==> config.mk <==
export PLATFORM = asap7
export DESIGN_NAME = mem_dma
export DESIGN_NICKNAME = d
export VERILOG_FILES = /design/src/rtl/mem_dma_pkg.sv /design/src/rtl/mem_dma.sv
export SDC_FILE = /design/constraint.sdc
export NUM_CORES = 1
export LEC_CHECK = 0
export ABC_AREA = 1
export ABC_CLOCK_PERIOD_IN_PS = 490
export BUFFER_PORTS_ARGS = -buffer_cell BUFx2_ASAP7_75t_R
export CAP_MARGIN = 20
export CORE_UTILIZATION = 50
export CORNER = BC
export CTS_CLUSTER_SIZE = 16
export DETAILED_ROUTE_END_ITERATION = 7
export GPL_ROUTABILITY_DRIVEN = 0
export GPL_TIMING_DRIVEN = 0
export HOLD_SLACK_MARGIN = 10.0
export PLACE_DENSITY = 0.81
export SETUP_SLACK_MARGIN = 10.0
export SYNTH_ARGS = -nofsm -noshare
export SYNTH_HDL_FRONTEND = slang
export SYNTH_SLANG_ARGS = --single-unit
==> constraint.sdc <==
# times in ps, capacitances in fF
create_clock -name clk -period 490 [get_ports clk]
set_clock_uncertainty 5 [all_clocks]
set_input_delay 49 -clock clk [delete_from_list [all_inputs] [get_ports clk]]
set_output_delay 49 -clock clk [all_outputs]
set_load 10 [all_outputs]
==> src/rtl/mem_dma_pkg.sv <==
// Shared types and defaults for the mem_dma memory-to-memory copy engine.
// Imported by rtl/mem_dma.sv and by the testbench.
package mem_dma_pkg;

   localparam int ADDR_W_DEF = 5;
   localparam int DATA_W_DEF = 8;

   typedef enum logic [1:0] {
      IDLE  = 2'd0,
      READ  = 2'd1,
      WRITE = 2'd2,
      DONE  = 2'd3
   } state_t;

   // The engine owns the RAM port only while moving bytes.
   function automatic logic state_is_busy(input state_t s);
      return (s == READ) || (s == WRITE);
   endfunction

endpackage

==> src/rtl/mem_dma.sv <==
// Single-port RAM copy engine: one byte per READ/WRITE pair, ascending addresses.
// Optional constant-fill mode is compiled in when MEM_DMA_FILL_EN is defined.
module mem_dma
   import mem_dma_pkg::*;
#(
   parameter int ADDR_W = ADDR_W_DEF,
   parameter int DATA_W = DATA_W_DEF
) (
   input  logic              clk,
   input  logic              reset,
   input  logic              start,
   input  logic [ADDR_W-1:0] src,
   input  logic [ADDR_W-1:0] dst,
   input  logic [ADDR_W:0]   len,
`ifdef MEM_DMA_FILL_EN
   input  logic              fill_mode,
   input  logic [DATA_W-1:0] fill_value,
`endif
   output logic              busy,
   output logic              done,
   output logic [ADDR_W-1:0] mem_addr,
   output logic [DATA_W-1:0] mem_wdata,
   output logic              mem_we,
   input  logic [DATA_W-1:0] mem_rdata
);

   localparam logic [ADDR_W-1:0] ADDR_ONE  = ADDR_W'(1);
   localparam logic [ADDR_W:0]   COUNT_ONE = (ADDR_W + 1)'(1);

   state_t              state_reg;
   state_t              state_next;
   logic [ADDR_W-1:0]   src_ptr_reg;
   logic [ADDR_W-1:0]   dst_ptr_reg;
   logic [ADDR_W:0]     count_reg;
   logic [DATA_W-1:0]   hold_reg;
`ifdef MEM_DMA_FILL_EN
   logic                fill_reg;
`endif

   logic accept;
   logic len_zero;
   logic last_beat;

   assign accept    = (state_reg == IDLE) && start;
   assign len_zero  = (len == '0);
   assign last_beat = (count_reg == COUNT_ONE);

   always_ff @(posedge clk or posedge reset) begin
      if (reset) begin
         state_reg <= IDLE;
      end else begin
         state_reg <= state_next;
      end
   end

   always_comb begin
      state_next = state_reg;
      case (state_reg)
         IDLE: begin
            if (start) begin
               if (len_zero) begin
                  state_next = DONE;
`ifdef MEM_DMA_FILL_EN
               end else if (fill_mode) begin
                  state_next = WRITE;
`endif
               end else begin
                  state_next = READ;
               end
            end
         end
         READ: begin
            state_next = WRITE;
         end
         WRITE: begin
            if (last_beat) begin
               state_next = DONE;
`ifdef MEM_DMA_FILL_EN
            end else if (fill_reg) begin
               state_next = WRITE;
`endif
            end else begin
               state_next = READ;
            end
         end
         DONE: begin
            state_next = IDLE;
         end
         default: begin
            state_next = IDLE;
         end
      endcase
   end

   // Operands are captured only on an accepted non-empty request, so
   // activity on src/dst/len during a transfer has no effect.
   always_ff @(posedge clk or posedge reset) begin
      if (reset) begin
         src_ptr_reg <= '0;
         dst_ptr_reg <= '0;
         count_reg   <= '0;
         hold_reg    <= '0;
`ifdef MEM_DMA_FILL_EN
         fill_reg    <= 1'b0;
`endif
      end else begin
         case (state_reg)
            IDLE: begin
               if (accept && !len_zero) begin
                  src_ptr_reg <= src;
                  dst_ptr_reg <= dst;
                  count_reg   <= len;
`ifdef MEM_DMA_FILL_EN
                  fill_reg    <= fill_mode;
                  // Fill reuses the holding register as its constant source.
                  if (fill_mode) begin
                     hold_reg <= fill_value;
                  end
`endif
               end
            end
            READ: begin
               hold_reg <= mem_rdata;
            end
            WRITE: begin
               src_ptr_reg <= src_ptr_reg + ADDR_ONE;
               dst_ptr_reg <= dst_ptr_reg + ADDR_ONE;
               count_reg   <= count_reg - COUNT_ONE;
            end
            default: begin
            end
         endcase
      end
   end

   // Outputs decode the state register alone, so reset zeroes them at once.
   always_comb begin
      busy      = state_is_busy(state_reg);
      done      = 1'b0;
      mem_we    = 1'b0;
      mem_addr  = '0;
      mem_wdata = '0;
      case (state_reg)
         READ: begin
            mem_addr = src_ptr_reg;
         end
         WRITE: begin
            mem_we    = 1'b1;
            mem_addr  = dst_ptr_reg;
            mem_wdata = hold_reg;
         end
         DONE: begin
            done = 1'b1;
         end
         default: begin
         end
      endcase
   end

endmodule

==> results of run 1 <==
==> cell type report <==
cell class	instances	area (µm²)	share of cell area
inverter	22	1.021	0.03063
clock buffer	4	0.3937	0.01182
tap	54	1.575	0.04726
multi-input combinational	144	15.08	0.4525
tie	26	1.137	0.03414
sequential	26	9.856	0.2958
buffer	12	1.196	0.03589
timing repair buffer	42	3.062	0.09190
==> layer usage <==
layer / vias up / share of wire / global-route usage
M1: 768 / - / -
M2: 1046 / 0.36 / 0.1651
M3: 101 / 0.51 / 0.1629
M4: 28 / 0.087 / 0.02158
M5: 0 / 0.041 / 0.02256
M6: 0 / 0 / 0
M7: - / 0 / 0
==> power groups by stage <==
stage | clock (µW) | sequential [µW] | combinational, µW
finish | 42.1 | 178 | 433
global route | 44.4 | 181 | 449
CTS | 43.0 | 178 | 434
detailed placement | 0 | 181 | 433
global placement | 0 | 180 | 430
floorplan | 0 | 177 | 380
==> final timing paths <==
| kind | endpoint | slack (ps) | depth (start not counted) |
|---|---|---|---|
| worst min-delay path | hold_reg[3] | 16 | 2 |
| min in group asynchronous | src_ptr_reg[1] | 44 | 2 |
| worst max-delay path | mem_addr[1] | 195 | 7 |
| worst max register to register | src_ptr_reg[1] | 288 | 8 |
| worst min register to register | dst_ptr_reg[2] | 39 | 1 |
| max in group asynchronous | hold_reg[3] | 408 | 2 |
==> logic make-up (layout without fill, tap and decap cells) <==
kind of cell | count (synthesis) | after routing
buffers and inverters | 34 | 80
and+or+nand+nor | 76 | 76
DFF | 26 | 26
other | 1 | 26
xor gates and xnor gates | 9 | 9
AOI/OAI and AO/OA | 59 | 59
==> per-stage QoR <==
step	cells	total power (µW)	hold WS [ps]
finish	330	653.4	15.63
global route	330	675.1	13.97
CTS	330	655.6	14.96
detailed placement	326	614.5	38.17
global placement	326	609.7	37.55
floorplan	230	557.2	36.33
==> cells in the mapped netlist, types with 4 or more instances <==
| cell type | instances |
|---|---|
| INVx1 | 19 |
| BUFx6f | 4 |
| AND2x2 | 4 |
| AO21x1 | 16 |
| NOR2x1 | 33 |
| OAI21x1 | 32 |
| NAND2x1 | 28 |
| XOR2x2 | 6 |
| AOI21x1 | 7 |
| DFFASRHQNx1 | 26 |
| BUFx2 | 6 |
==> worst max-delay path, delay by kind of cell, from the launching register on <==
family	cells	cell delay, ps
AOI/OAI and AO/OA	1	16
buffers and inverters	5	120
DFF	1	44
and+or+nand+nor	1	19
==> results.toml, run 1 <==
[outcome]
outcome = "finished, final reports clean"

[floorplan]
rows = 27
ios = 43
die_h_um = 9.374
start_util = 0.5079
die_w_um = 9.374
coreArea_um2 = 53.54
dieArea_um2 = 87.87

[clock_tree]
cts.htree.levels = 1
path_clk_slew_ps = 33
cts_setup_buffers = 0
cts_tree = "built"
cts_buffers = 3
cts_resized = 0
max-clock-path-buffers = 2
cts_sinks = 26
insertion_delay_ps = 37
hold_buffers = 0
cts-root-buf = "BUFx2"

[drt]
first_pass_iters = 4
wl_per_cell_um = 1.567
route.detailed.drc = 0
drtAntennaViolNets = 0
first_iter_violations = 22
routed-via-count = 1943
wl_m3_um = 264
m2Wirelength_um = 185
avgViaCountPerCell = 5.888
wl_m4_um = 45
wirelength_um = 517

[place]
place_area_um2 = 32.92
dpl.hpwl_um = 399.9
pre_cts_ws_ps = 242.0
portBuffers = 42

[grt]
grt_pass1_wl_um = 874
grt_pass1_vias = 1907
overflow = 0
track_usage = 0.07688
grt_start_max_net_pins = 27

[yosys]
async_flop_share = 1.000
ys.flop_type = "DFFASRHQNx1"
synth.area.top_cells = "DFFASRHQNx1 (36%), OAI21x1 (14%), NOR2x1 (11%), NAND2x1 (9.0%), AO21x1 (5.1%)"
synth_comb_area_leader = "simple AND/OR/NAND/NOR gates"
synthDominantCellAreaShare = 0.3625
syn_area_per_cell_um2 = 0.1326
synth_compound_area_frac = 0.2386
synth_fa_ha_area_frac = 0
synthCells = 205
yosys_warnings = 1
yosysSeqAreaShare = 0.3625
synth-xor-area-share = 0.05308
syn-cell-area_um2 = 27.19
yosys.area_share.simple = 0.2627
ys_types = 24
ys_ff_latch = 26
yosysTopAreaCell = "DFFASRHQNx1"

[power_and_ir_drop]
pwr-share-seq = 0.273
switching_power_uw = 338.1
pwr-share-clk = 0.064
p_comb_frac = 0.663
intPower_uw = 315.2
peakVddDrop_mv = 3.925
power_density_mw_per_mm2 = 19610
switching_share = 0.5175
p_leak_uw = 0.01563

[worst_setup_path]
r2r-start = "state_reg[0]"
critPathKind = "reg -> out"
crit_path_frequent_cell = "BUFx2"
required_ps = 436
startpoint_type = "flip-flop"
slowest_stage = "DFFASRHQNx1"
cp_cell_sequence = "BUFx3, INVx3, NAND2x2, BUFx6f, BUFx2, OAI22x1, BUFx2"
end_kind = "output pin"
crit_start = "state_reg[1]"
cp.arrival_ps = 241
crit_fanout = 10
max_stage_delay_ps = 44

[finish]
layout_common_cells = "BUFx2 (51), NOR2x1 (33), OAI21x1 (32)"
finalNetCount = 304
final_common_cell = "BUFx2"
largest_reg_flops = 8
drive_gt1_frac = 0.2754
post-route-util = 0.6223
final.fill_count = 325
num_antenna_cells = 0
syn_to_final_growth_pct = 22.52
fin_area_um2 = 33.32

[sta]
slew_headroom = 0.4671
fin_tns_setup_ps = 0
period_share = 0.6030
rsz0062_at_grt = "false"
setup_viol = 0
slew_viol_final = 0
hold_viol = 0
period_minus_slack_ps = 295.5
worst_slew_pin_slew_ps = 170.5
fmax_mhz = 3385
timing.final.ws_setup_ps = 194.5

[min_path]
hp-class = "in -> reg"
hold_start = "mem_rdata[3]"

[flow_run]
maxCapViolations = 0
(Power assumes the default switching activity.)
==> run 2, diff against run 1 <==
- ABC_AREA: 1 -> 0
- ABC_CLOCK_PERIOD_IN_PS: 490 -> 295
- PLACE_DENSITY: 0.81 -> 0.82
- clock period: 490 -> 295 ps (I/O delays scaled with it)
==> run 2 against run 1 <==
  * Sequential share of layout area is 0.49 points higher
  * Count of clock-buffer cells in the layout down 1
  * Sequential cell count did not move
  * Final area down 1.6%
  * Die area shrank 8.9%
  * Largest power group is now registers
  * Non-clock buffer count is 39 higher
  * Via count up 7.1%
  * Critical path depth up 1
  * Global-route usage up 1.0 points
  * Synthesized area is 11% lower
  * Critical endpoint is now mem_addr[3]
  * Critical path type unchanged
==> results.toml, run 2 <==
[outcome]
outcome = "finished, final reports clean"

[sta]
period_minus_slack_ps = 275.4
slew_viol_final = 0
period_share = 0.9334
fin_tns_setup_ps = 0
worst_slew_pin_slew_ps = 164.5
slew_headroom = 0.4860
rsz0062_at_grt = "false"
hold_viol = 0
setup_viol = 0
fmax_mhz = 3632

[grt]
grt_pass1_vias = 1962
grt_pass1_wl_um = 874
track_usage = 0.08731
grt_start_max_net_pins = 27
overflow = 0

[drt]
wl_m4_um = 52
wirelength_um = 552
wl_per_cell_um = 1.704
routed-via-count = 2081
first_iter_violations = 71
route.detailed.drc = 0
avgViaCountPerCell = 6.423
m2Wirelength_um = 188
first_pass_iters = 4
wl_m3_um = 283
drtAntennaViolNets = 0

[clock_tree]
insertion_delay_ps = 38
cts.htree.levels = 1
cts_setup_buffers = 0
max-clock-path-buffers = 2
path_clk_slew_ps = 33
cts_tree = "built"
cts_buffers = 3
cts-root-buf = "BUFx2"
cts_sinks = 26

[min_path]
worstHoldPathCells = 4
worst_hold_path.endpoint = "count_reg[4]"
hold_start = "len[4]"
hp-class = "in -> reg"

[worst_setup_path]
required_ps = 261
end_kind = "output pin"
r2r-start = "state_reg[0]"
r2r_cells = 6
crit_fanout = 10
rr_endpoint = "count_reg[2]"
reg2reg_slack_ps = 101
crit_start = "state_reg[1]"
startpoint_type = "flip-flop"
cp.arrival_ps = 241
critPathKind = "reg -> out"

[finish]
num_antenna_cells = 0
fin_area_um2 = 32.78
multi_input_area_um2 = 12.23
final.fill_count = 273
largest_reg_flops = 8
layout_common_cells = "BUFx2 (89), DFFASRHQNx1 (26), TIEHIx1 (26)"
syn_to_final_growth_pct = 35.75
finalNetCount = 302
final_common_cell = "BUFx2"
regArea_um2 = 9.856
drive_gt1_frac = 0.4526

[yosys]
yosys_warnings = 1
synth.area.top_cells = "DFFASRHQNx1 (41%), OAI22x1 (9.1%), OA211x2 (5.3%), NAND2x1 (4.7%), NOR2x1 (4.3%)"
yosysMostFrequentCell = "DFFASRHQNx1"
synth_commonest_cells = "DFFASRHQNx1 (26), OAI22x1 (15), NAND2x1 (13)"
syn_area_per_cell_um2 = 0.1454
async_flop_share = 1.000
yosysTopAreaCell = "DFFASRHQNx1"
syn-cell-area_um2 = 24.14
ys.flop_type = "DFFASRHQNx1"
synthCells = 166
ys_types = 30
synthDominantCellAreaShare = 0.4082
ys_ff_latch = 26
yosysSeqAreaShare = 0.4082

[floorplan]
dieArea_um2 = 80.08
ios = 43
die_w_um = 8.949
rows = 25
start_util = 0.5175
die_h_um = 8.949
coreArea_um2 = 46.66

[power_and_ir_drop]
peakVddDrop_mv = 1.759
power_density_mw_per_mm2 = 6061
p_leak_uw = 0.01965

[flow_run]
maxCapViolations = 0

[place]
place_area_um2 = 29.76
dpl.hpwl_um = 387.7
portBuffers = 42
[run 2: area by class of cell]
type,count,share of cell area
Inverter,14,0.02002
Tap cell,50,0.04448
Timing Repair Buffer,79,0.1757
Sequential cell,26,0.3007
Tie cell,26,0.03470
Clock buffer,3,0.006673
Buffer,14,0.04226
Multi-Input combinational cell,111,0.3732
Clock inverter,1,0.002224
[run 2: logic make-up (layout without fill, tap and decap cells)]
family          count (synthesis)  in the layout  share of synthesized area
other cells                     1             26                   0.001812
buf+inv                        28            111                    0.08333
xor+xnor                        1              1                   0.006643
compound gates                 57             57                     0.2886
flops                          26             26                     0.4082
simple gates                   53             53                     0.2114
[run 2: where the power goes]
group | leakage, µW | internal [µW] | switching (µW) | total (µW)
Sequential | 0.00300 | 96.8 | 1.86 | 98.7
Combinational | 0.0165 | 20.1 | 22.3 | 42.4
Clock | 0.000179 | 16.0 | 41.5 | 57.6
Total | 0.0196 | 133 | 65.7 | 199
[run 2: critical path: stages, from the launching register on]
cell         delay [ps]
DFFASRHQNx1          44
BUFx3                20
INVx2                13
NAND2x1              12
BUFx3                21
BUFx3                25
BUFx4f               24
OAI22x1              11
BUFx2                28
[run 2: metal layers]
| metal | vias up | share of wire | global-route usage |
|---|---|---|---|
| M1 | 800 | - | - |
| M2 | 1114 | 0.34 | 0.1821 |
| M3 | 137 | 0.51 | 0.1877 |
| M4 | 30 | 0.094 | 0.02099 |
| M5 | 0 | 0.051 | 0.03242 |
| M6 | 0 | 0 | 0 |
| M7 | - | 0 | 0 |
[run 2: what timing repair did]
| action | in CTS | in global routing |
|---|---|---|
| setup endpoints to repair | 0 | 2 |
| hold buffers | 36 | 1 |
| resized for setup | 0 | 1 |
| hold endpoints to repair | 19 | 1 |
[run 2: per-stage QoR]
| step | utilization | instances | power (µW) | hold WS [ps] | worst slack, ps |
|---|---|---|---|---|---|
| global placement | 0.6378 | 283 | 133.0 | 35.73 | 65.33 |
| floorplan | - | 191 | 120.6 | 25.52 | 81.14 |
| detailed placement | 0.6378 | 283 | 133.3 | 36.16 | 64.17 |
| global route | 0.7025 | 324 | 205.3 | 10.04 | 12.23 |
| CTS | 0.7003 | 323 | 199.8 | 10.46 | 17.23 |
| finish | 0.7025 | 324 | 198.7 | 11.38 | 19.65 |
[run 2: how the worst max path moves through the flow]
| stage | to | slack (ps) | cells after the start |
|---|---|---|---|
| after floorplan | busy | 81 | 7 |
| after CTS | mem_addr[3] | 17 | 8 |
| final | mem_addr[3] | 20 | 8 |
| after detailed placement | mem_addr[3] | 64 | 8 |
| after global routing | mem_addr[3] | 12 | 8 |
| after global placement | mem_addr[3] | 65 | 8 |
